===== config.mk =====
export PLATFORM = asap7
export DESIGN_NAME = sumador_serial
export DESIGN_NICKNAME = d
export VERILOG_FILES = /design/src/rtl/sumador_serial.sv
export SDC_FILE = /design/constraint.sdc
export NUM_CORES = 1
export LEC_CHECK = 0
export BUFFER_PORTS_ARGS = -buffer_cell BUFx2_ASAP7_75t_R
export CORE_UTILIZATION = 45
export CORNER = BC
export CTS_BUF_LIST = BUFx8_ASAP7_75t_R
export CTS_CLUSTER_DIAMETER = 10
export DETAILED_ROUTE_END_ITERATION = 10
export PLACE_DENSITY = 0.78
export SLEW_MARGIN = 20
export SYNTH_ARGS = -nofsm -noshare
export SYNTH_HDL_FRONTEND = slang
export SYNTH_SLANG_ARGS = --single-unit

===== constraint.sdc =====
# times in ps, capacitances in fF
create_clock -name clk -period 150 [get_ports clk]
set_input_delay 15 -clock clk [delete_from_list [all_inputs] [get_ports clk]]
set_output_delay 15 -clock clk [all_outputs]
set_load 1 [all_outputs]

===== src/rtl/sumador_serial.sv =====
// Bit-serial unsigned adder: captures two ANCHO-bit operands, adds them one
// bit per clock (LSB first) through a single full adder, then presents the
// registered sum and carry-out together with a one-cycle listo pulse.
module sumador_serial #(
    parameter int ANCHO = 5
) (
    input  logic             clk,
    input  logic             rst_n,
    input  logic             iniciar,
    input  logic [ANCHO-1:0] sumando_a,
    input  logic [ANCHO-1:0] sumando_b,
    output logic [ANCHO-1:0] suma,
    output logic             Cout,
    output logic             ocupado,
    output logic             listo
);

    // Counter must hold 0..ANCHO-1; one extra value of headroom keeps the
    // width sane for ANCHO = 1.
    localparam int CW = (ANCHO < 2) ? 1 : $clog2(ANCHO + 1);

    typedef enum logic [1:0] {
        REPOSO  = 2'd0,
        SUMANDO = 2'd1,
        FIN     = 2'd2
    } estado_t;

    estado_t          estado_q, estado_d;
    logic [ANCHO-1:0] a_q, a_d;
    logic [ANCHO-1:0] b_q, b_d;
    logic [ANCHO-1:0] res_q, res_d;
    logic             carry_q, carry_d;
    logic [CW-1:0]    cnt_q, cnt_d;
    logic [ANCHO-1:0] suma_q, suma_d;
    logic             cout_q, cout_d;

    // Single full adder working on the current operand LSBs and the carry.
    logic             bit_suma;
    logic             bit_carry;
    logic [ANCHO:0]   res_ext;
    logic             ultimo_bit;

    assign bit_suma   = a_q[0] ^ b_q[0] ^ carry_q;
    assign bit_carry  = (a_q[0] & b_q[0]) | (carry_q & (a_q[0] ^ b_q[0]));
    // New sum bit enters from the MSB side; after ANCHO shifts the first
    // (LSB) result bit has travelled down to bit 0.
    assign res_ext    = {bit_suma, res_q};
    assign ultimo_bit = (cnt_q == CW'(ANCHO - 1));

    // Next-state and datapath control; every register holds by default.
    always_comb begin
        estado_d = estado_q;
        a_d      = a_q;
        b_d      = b_q;
        res_d    = res_q;
        carry_d  = carry_q;
        cnt_d    = cnt_q;
        suma_d   = suma_q;
        cout_d   = cout_q;

        unique case (estado_q)
            REPOSO: begin
                if (iniciar) begin
                    a_d      = sumando_a;
                    b_d      = sumando_b;
                    carry_d  = 1'b0;
                    cnt_d    = '0;
                    estado_d = SUMANDO;
                end
            end
            SUMANDO: begin
                res_d   = res_ext[ANCHO:1];
                a_d     = a_q >> 1;
                b_d     = b_q >> 1;
                carry_d = bit_carry;
                cnt_d   = cnt_q + CW'(1);
                if (ultimo_bit) begin
                    // Publish the completed word on the same edge that
                    // shifts in its final bit.
                    suma_d   = res_ext[ANCHO:1];
                    cout_d   = bit_carry;
                    estado_d = FIN;
                end
            end
            FIN: begin
                // Requests arriving here are deliberately ignored.
                estado_d = REPOSO;
            end
            default: begin
                estado_d = REPOSO;
            end
        endcase
    end

    // State and datapath registers with asynchronous clear.
    always_ff @(posedge clk or negedge rst_n) begin
        if (!rst_n) begin
            estado_q <= REPOSO;
            a_q      <= '0;
            b_q      <= '0;
            res_q    <= '0;
            carry_q  <= 1'b0;
            cnt_q    <= '0;
            suma_q   <= '0;
            cout_q   <= 1'b0;
        end else begin
            estado_q <= estado_d;
            a_q      <= a_d;
            b_q      <= b_d;
            res_q    <= res_d;
            carry_q  <= carry_d;
            cnt_q    <= cnt_d;
            suma_q   <= suma_d;
            cout_q   <= cout_d;
        end
    end

    // Moore status outputs decoded straight from the state register.
    assign ocupado = (estado_q != REPOSO);
    assign listo   = (estado_q == FIN);
    assign suma    = suma_q;
    assign Cout    = cout_q;

endmodule

==> flow_summary.json, run 1 <==
{
  "ys_top_cells_by_area": "DFFASRHQNx1 51%, OA21x2 10%, AND3x1 7.2%",
  "maxSlewHeadroom_pct": 74.5,
  "fmax_mhz": 6590,
  "cts_root_buffer": "BUFx8",
  "clkSinkCount": 26,
  "slowest_delay_ps": 53,
  "path_class": "reg2out",
  "drt_first_iter_violations": 24,
  "finalSetupViolCount": 3,
  "synth_cells": 136,
  "fin_area_um2": 25.1,
  "drc": 0,
  "port_buffers": 20,
  "fp.dieArea_um2": 73.3,
  "syn_area_per_cell_um2": 0.142,
  "viasPerCell": 5.60,
  "clock_skew_ps": 2.75,
  "core_region_area_um2": 40.2,
  "via_count": 1332,
  "num_io_pins": 21,
  "yosysTopAreaCell": "DFFASRHQNx1",
  "rsz0062_at_grt": "true",
  "die_w_um": 8.56,
  "cts_buffers": 3,
  "cts_max_level": 1,
  "grt_pass1_vias": 1325,
  "end_kind": "output port",
  "ant_nets": 0,
  "whs_ps": 2.64,
  "rows": 23,
  "synth_cell_type_count": 21,
  "grt_overflow": 0,
  "nNetsFinal": 207,
  "r2r_cells": 5,
  "cp_data_required_time_ps": 135,
  "ys_ff_latch": 26,
  "die_h_um": 8.56,
  "cts_tree": "built",
  "yosysWarnings": 1,
  "dp.cells": 224,
  "synth_area_um2": 19.4,
  "grt_first_pass_wirelength_um": 568,
  "antenna_cells": 0,
  "grt_use_total_pct": 5.67,
  "syn2layout_area_growth_pct": 29.7,
  "outcome": "finished, violations left",
  "finalCritPeriodShare_pct": 101,
  "fillers": 206,
  "insertion_delay_ps": 36,
  "power_density_nw_per_um2": 55600,
  "maxSlewViolCount": 0,
  "layout-drive-gt1-share_pct": 32.8,
  "start_util_pct": 48.1,
  "crit_arrival_ps": 137,
  "drv_cap": 0,
  "wl_per_cell_um": 1.40,
  "power_w": 0.00140,
  "path_clk_slew_ps": 16,
  "wl_um": 334,
  "dp_hpwl_um": 238,
  "tightestPinTransition_ps": 81.6,
  "fin_cells": 238,
  "finalHoldViolations": 0,
  "hold_class": "in2async",
  "start_kind": "flop",
  "grt_max_degree": 27,
  "cpMaxStageDelayCell": "DFFASRHQNx1",
  "p_leak_nw": 12.8,
  "fin_ws_ps": -1.75,
  "critPathMostFrequentCell": "BUFx6f",
  "crit_chain": "BUFx6f -> AND2x4 -> BUFx6f",
  "ir_worst_vdd_mv": 14.9,
  "gp_congestion": 0.490,
  "failed_checks": "negative setup slack",
  "firstDrtPassIters": 2,
  "cp_max_fo": 4,
  "synth_top_area_share_pct": 50.9,
  "clockBufferDepth": 2,
  "placed_cell_area_um2": 23.1,
  "yosysSeqAreaShare_pct": 50.9,
  "reg2reg_slack_ps": -0.6,
  "layout_min_cycle_time_ps": 152
}
-- logic make-up after synthesis --
kind of cell / Yosys count / synth area share, %
other: 1 / 0.226
buffers and inverters: 30 / 8.66
adder cells (fa/ha/maj): 1 / 1.05
AO/OA/AOI/OAI: 39 / 20.3
flip-flops: 26 / 50.9
AND/OR/NAND/NOR: 39 / 18.8
-- critical path, delay by kind of cell (launching register included) --
family	cells	cell delay (ps)
flip-flops	1	53
buffers and inverters	2	31
AND/OR/NAND/NOR	1	15
-- path summary, 6_finish.rpt --
check	from	end
max reg2reg	carry_q$_DFFE_PN0P_	suma[4]$_DFFE_PN0P_
min reg2reg	res_q[1]$_DFFE_PN0P_	res_q[1]$_DFFE_PN0P_
min in group clk	sumando_a[3]	a_q[3]$_DFFE_PN0P_
max	estado_q[0]$_DFFE_PN0P_	listo
max in group asynchronous	rst_n	b_q[3]$_DFFE_PN0P_
min	rst_n	cnt_q[0]$_DFFE_PN0P_
-- per-stage QoR --
| step | worst slack, ps | setup TNS (ps) | util, % |
|---|---|---|---|
| after CTS | -0.00991 | -0.00991 | 61.1 |
| after global routing | -4.35 | -16.8 | 62.4 |
| after global placement | 5.67 | 0 | 57.5 |
| after detailed placement | 1.25 | 0 | 57.5 |
| final | -1.75 | -3.56 | 62.4 |
| after floorplan | 8.98 | 0 | - |
-- Yosys cell counts --
cell         count
AND4x1           1
OA21x2          19
AOI21x1          4
OAI22x1          1
TIEHIx1          1
DFFASRHQNx1     26
AO22x1           1
BUFx6f           1
AND2x2           2
INVx1           20
AND3x1          16
OR4x1            1
BUFx3            2
INVx2            2
NOR2x1          10
BUFx2            5
OAI21x1          1
FAx1             1
AND5x2           1
NAND2x1          8
AO21x1          13
-- sequential cells by signal (all words and copies together), names as in the netlist --
signal / count
Cout: 1
suma: 5
cnt_q: 3
estado_q: 2
a_q: 5
carry_q: 1
res_q: 4
b_q: 5
-- layout make-up --
| type | count | area [um2] | area share [%] |
|---|---|---|---|
| Clock buffer | 4 | 0.700 | 2.79 |
| Inverter | 22 | 1.02 | 4.06 |
| Multi-Input combinational cell | 80 | 7.96 | 31.7 |
| Sequential cell | 26 | 9.86 | 39.2 |
| Tap cell | 46 | 1.34 | 5.34 |
| Tie cell | 26 | 1.14 | 4.53 |
| Timing Repair Buffer | 34 | 3.11 | 12.4 |
-- metal layers --
layer / routed length [um] / GRT usage (%) / up-vias
M3: 165 / 12.1 / 64
M5: 1 / 0.687 / 0
M2: 137 / 12.6 / 735
M6: 0 / 0 / 0
M4: 29 / 1.92 / 5
M1: - / - / 528
M7: 0 / 0 / -
-- cells in the final DEF (no fill, tap or decap) --
| cell type | instances |
|---|---|
| BUFx6f | 7 |
| NAND2x1 | 8 |
| INVx3 | 1 |
| BUFx3 | 8 |
| OAI21x1 | 1 |
| AND4x1 | 1 |
| AND2x2 | 1 |
| OR4x1 | 1 |
| AND5x1 | 1 |
| AOI21x1 | 4 |
| AND5x2 | 1 |
| OAI22x1 | 1 |
| AND2x4 | 1 |
| AO22x1 | 1 |
| FAx1 | 1 |
| NOR2x1 | 10 |
| BUFx8 | 4 |
| INVx1 | 19 |
| DFFASRHQNx1 | 26 |
| BUFx2 | 19 |
| AND3x1 | 16 |
| INVx2 | 2 |
| AO21x1 | 13 |
| TIEHIx1 | 26 |
| OA21x2 | 19 |
-- report_power, final --
group / switching, W / internal (W) / total [W]
Combinational: 0.000322 / 0.000373 / 0.000695
Clock: 0.0000788 / 0.000121 / 0.000200
Sequential: 0.0000904 / 0.000412 / 0.000502
-- timing repair --
| action | 4_1_cts | 5_1_grt |
|---|---|---|
| setup endpoints to repair | 2 | 15 |
| hold buffers | 1 | 0 |
| resized for setup | 1 | 12 |
| pin swaps | 1 | 3 |
| hold endpoints to repair | 26 | 0 |
| setup buffers | 6 | 1 |
| gates cloned | 1 | 1 |
No activity file was read; power rests on OpenSTA's default activity.
==> inputs of run 2 (changes only) <==
CORE_UTILIZATION = 40   (was 45)
PLACE_DENSITY = 0.72   (was 0.78)
==> flow_summary.json, run 2 (synthesis gave the netlist of run 1 again) <==
{
  "outcome": "complete, no violations",
  "dp.cells": 229,
  "crit_arrival_ps": 134,
  "rsz0062_at_grt": "true",
  "wl_per_cell_um": 1.51,
  "via_count": 1398,
  "nNetsFinal": 209,
  "fin_cells": 244,
  "drt_first_iter_violations": 56,
  "cts_tree": "built",
  "tightestPinTransition_ps": 85.3,
  "antenna_cells": 0,
  "dp_hpwl_um": 243,
  "whs_ps": 1.45,
  "power_density_nw_per_um2": 55200,
  "clockBufferDepth": 2,
  "end_kind": "output port",
  "cts_max_level": 1,
  "grt_overflow": 0,
  "seq_power_share_pct": 35.9,
  "final-seq-area_um2": 9.86,
  "grt_pass1_vias": 1324,
  "port_buffers": 20,
  "power_w": 0.00140,
  "ant_nets": 0,
  "power.share.clock_pct": 14.5,
  "firstDrtPassIters": 3,
  "finalSetupViolCount": 0,
  "fillers": 233,
  "maxSlewViolCount": 0,
  "rows": 25,
  "p_leak_nw": 13.1,
  "path_clk_slew_ps": 14,
  "insertion_delay_ps": 35,
  "r2r_cells": 4,
  "core_region_area_um2": 46.7,
  "clock_skew_ps": 1.20,
  "fin_ws_ps": 1.01,
  "cts_buffers": 3,
  "grt_use_total_pct": 5.82,
  "fmax_mhz": 6710,
  "finalHoldViolations": 0,
  "grt_first_pass_wirelength_um": 588,
  "cts_root_buffer": "BUFx8",
  "gp_congestion": 0.493,
  "layout_common_cells": "26 x DFFASRHQNx1, 26 x TIEHIx1, 20 x BUFx2",
  "pwr-share-comb_pct": 49.6,
  "layout-drive-gt1-share_pct": 34.5,
  "cp_data_required_time_ps": 135,
  "grt_max_degree": 27,
  "p_sw_share_pct": 35.8,
  "fp.dieArea_um2": 80.2,
  "layout_min_cycle_time_ps": 149,
  "wl_um": 368,
  "clkSinkCount": 26,
  "finalCritPeriodShare_pct": 99.3,
  "cp_max_fo": 3,
  "power.switching_w": 0.000502,
  "path_class": "reg2out",
  "multi_input_area_um2": 8.02,
  "die_w_um": 8.96,
  "internal_power_w": 0.000900,
  "die_h_um": 8.96,
  "start_kind": "flop",
  "rr_startpoint": "estado_q[0]$_DFFE_PN0P_",
  "start_util_pct": 41.5,
  "fin_setup_tns_ps": 0,
  "r2r-end": "b_q[0]$_DFFE_PN0P_",
  "hold_class": "in2async",
  "ir_worst_vdd_mv": 9.80,
  "post-place-ws_ps": 3.52,
  "maxSlewHeadroom_pct": 73.4,
  "viasPerCell": 5.73,
  "drc": 0,
  "reg2reg_slack_ps": 3,
  "num_io_pins": 21,
  "syn2layout_area_growth_pct": 31.2,
  "drv_cap": 0
}
[run 2: how the worst max path moves through the flow]
stage,startpoint,slack [ps],endpoint
final,estado_q[0]$_DFFE_PN0P_,1,listo
after CTS,estado_q[0]$_DFFE_PN0P_,-0.4,b_q[0]$_DFFE_PN0P_
after floorplan,carry_q$_DFFE_PN0P_,9,suma[4]$_DFFE_PN0P_
after detailed placement,carry_q$_DFFE_PN0P_,4,suma[4]$_DFFE_PN0P_
after global placement,b_q[0]$_DFFE_PN0P_,7,suma[4]$_DFFE_PN0P_
after global routing,estado_q[0]$_DFFE_PN0P_,-2,a_q[3]$_DFFE_PN0P_
[run 2: area by class of cell]
type                    instances  area share (%)
clock buffers                   4            2.76
inverters                      22            4.02
multi-input cells              80            31.6
flip-flops and latches         26            38.8
well taps                      50            5.74
tie cells                      26            4.48
repair buffers                 36            12.6
[run 2: power by group through the flow]
stage	registers, W	clock network, W	logic, W
2_1_floorplan	0.000497	0	0.000515
3_3_place_gp	0.000503	0	0.000603
3_5_place_dp	0.000505	0	0.000614
4_1_cts	0.000500	0.000203	0.000657
5_1_grt	0.000510	0.000209	0.000728
6_report	0.000504	0.000204	0.000695
[run 2: layer usage]
metal	global-route usage, %	wire (um)	share of wire [%]	up-vias
M7	0	0	0	-
M6	0	0	0	0
M5	1.43	6	1.6	0
M4	2.47	32	8.7	7
M3	12.0	184	50	64
M2	12.4	145	39	795
M1	-	-	-	532
[run 2: through the flow]
stage | instance area, um2 | utilization (%)
global route | 25.4 | 54.4
finish | 25.4 | 54.4
floorplan | 20.5 | -
detailed placement | 23.3 | 49.9
global placement | 23.3 | 49.9
CTS | 24.7 | 53.0
[run 2: worst max-delay path, stage by stage (launching register included)]
cell and delay (ps):
DFFASRHQNx1 53, BUFx6f 20, AND2x4 14, BUFx6f 11
[run 2: what timing repair did]
action	in CTS	in global routing
endpoints found under the hold margin	26	0
gates cloned	1	1
setup buffers	5	3
endpoints found under the setup margin	2	17
pin swaps	1	3
gates resized for setup	5	8
hold buffers	1	0
==> inputs of run 3 (changes only) <==
SETUP_SLACK_MARGIN = 30.0   (was not set)
==> flow_summary.json, run 3 (synthesis gave the netlist of run 1 again) <==
{
  "outcome": "complete, no violations",
  "nNetsFinal": 213,
  "dr_wl_m4_um": 41,
  "finalCritPeriodShare_pct": 99.8,
  "num_io_pins": 21,
  "path_class": "reg2out",
  "clock_skew_ps": 2.18,
  "maxSlewViolCount": 0,
  "finalSetupViolCount": 0,
  "viasPerCell": 5.69,
  "ir_worst_vdd_mv": 9.11,
  "cts_max_level": 1,
  "crit_arrival_ps": 135,
  "wl_um": 392,
  "dp_hpwl_um": 238,
  "rows": 25,
  "p_leak_nw": 14.3,
  "cp_max_fo": 3,
  "start_util_pct": 41.5,
  "clkSinkCount": 26,
  "rsz0062_at_grt": "true",
  "cts_buffers": 3,
  "start_kind": "flop",
  "die_w_um": 8.96,
  "grt_overflow": 0,
  "maxSlewHeadroom_pct": 71.9,
  "grt_first_pass_wirelength_um": 651,
  "fp.dieArea_um2": 80.2,
  "fmax_mhz": 6680,
  "cp_data_required_time_ps": 135,
  "core_region_area_um2": 46.7,
  "insertion_delay_ps": 36,
  "drv_cap": 0,
  "die_h_um": 8.96,
  "tightestPinTransition_ps": 89.8,
  "power_density_nw_per_um2": 55100,
  "drt_first_iter_violations": 17,
  "wl_m3_um": 201,
  "end_kind": "output port",
  "placed_cell_area_um2": 23.2,
  "via_count": 1410,
  "grt_use_total_pct": 6.52,
  "wl_per_cell_um": 1.58,
  "gp_congestion": 0.492,
  "grt_max_degree": 27,
  "fin_setup_tns_ps": 0,
  "finalHoldViolations": 0,
  "whs_ps": 0.475,
  "layout-drive-gt1-share_pct": 37.4,
  "fin_area_um2": 26.3,
  "syn2layout_area_growth_pct": 35.7,
  "hold_class": "in2async",
  "wl_m2_um": 145,
  "cts_root_buffer": "BUFx8",
  "firstDrtPassIters": 2,
  "layout_common_cells": "26 x DFFASRHQNx1, 26 x TIEHIx1, 19 x OA21x2, 19 x BUFx2, 17 x INVx1",
  "antenna_cells": 0,
  "ant_nets": 0,
  "drc": 0,
  "path_clk_slew_ps": 15,
  "cts_tree": "built",
  "grt_pass1_vias": 1400,
  "layout_min_cycle_time_ps": 150,
  "port_buffers": 20,
  "clockBufferDepth": 2,
  "finalCoreUtilization_pct": 56.3
}
==> run 3: cell count changes in the layout (fill, tap and decap cells not counted) <==
cell,delta
BUFx6f,+6
INVx3,+2
AND5x1,-1
AND5x2,+1
BUFx2,-1
BUFx3,-1
BUFx8,-1
INVx1,-1
NAND2x1,-1
NAND2x2,+1
==> run 3: final timing paths <==
path,from,end,slack (ps),cells after the start
max,estado_q[0]$_DFFE_PN0P_,listo,0.3,3
min,rst_n,suma[0]$_DFFE_PN0P_,0.5,2
max reg2reg,estado_q[0]$_DFFE_PN0P_,a_q[0]$_DFFE_PN0P_,4,5
min reg2reg,res_q[1]$_DFFE_PN0P_,res_q[1]$_DFFE_PN0P_,43,1
max in group asynchronous,rst_n,res_q[4]$_DFFE_PN0P_,126,2
min in group clk,sumando_a[4],a_q[4]$_DFFE_PN0P_,13,4
==> run 3: cell type report <==
class                           count  area (um2)
Clock buffer                        3       0.525
Fill cell                         255        20.4
Timing Repair Buffer               40        3.92
Sequential cell                    26        9.86
Tie cell                           26        1.14
Multi-Input combinational cell     80        8.25
Clock inverter                      1      0.0729
Inverter                           22        1.05
Tap cell                           50        1.46
==> run 3: per-layer routing <==
metal  GRT usage [%]  vias to the layer above  part of all wire, %
M7                 0                        -                    0
M6                 0                        0                    0
M5              1.32                        0                  1.0
M4              2.78                        6                   10
M3              13.7                       75                   51
M2              13.8                      789                   37
M1                 -                      540                    -
==> run 3: what timing repair did <==
| item | CTS | global route |
|---|---|---|
| cloned | 4 | 0 |
| setup buffers | 12 | 0 |
| pin swaps | 8 | 5 |
| endpoints found under the setup margin | 27 | 29 |
| resized for setup | 21 | 6 |
| hold buffers | 1 | 0 |
| endpoints found under the hold margin | 26 | 0 |
==> run 3: stage by stage <==
stage / setup slack (ps) / cells / total power (W)
2_1_floorplan: 10.5 / 161 / 0.00102
3_3_place_gp: 7.00 / 227 / 0.00110
3_5_place_dp: 3.33 / 227 / 0.00111
4_1_cts: 0.797 / 248 / 0.00144
5_1_grt: -3.40 / 248 / 0.00149
6_report: 0.306 / 248 / 0.00145
==> run 3: critical path, stage by stage, from the launching register on <==
cell and delay, ps:
DFFASRHQNx1 53, BUFx6f 21, AND2x4 15, BUFx6f 11
==> run 3: power breakdown <==
part	internal, W	switching [W]	leakage (nW)	total [W]
combinational	0.000412	0.000347	10.9	0.000758
clock	0.0000947	0.0000865	0.506	0.000181
sequential	0.000412	0.0000961	2.95	0.000508
total	0.000918	0.000529	14.3	0.00145
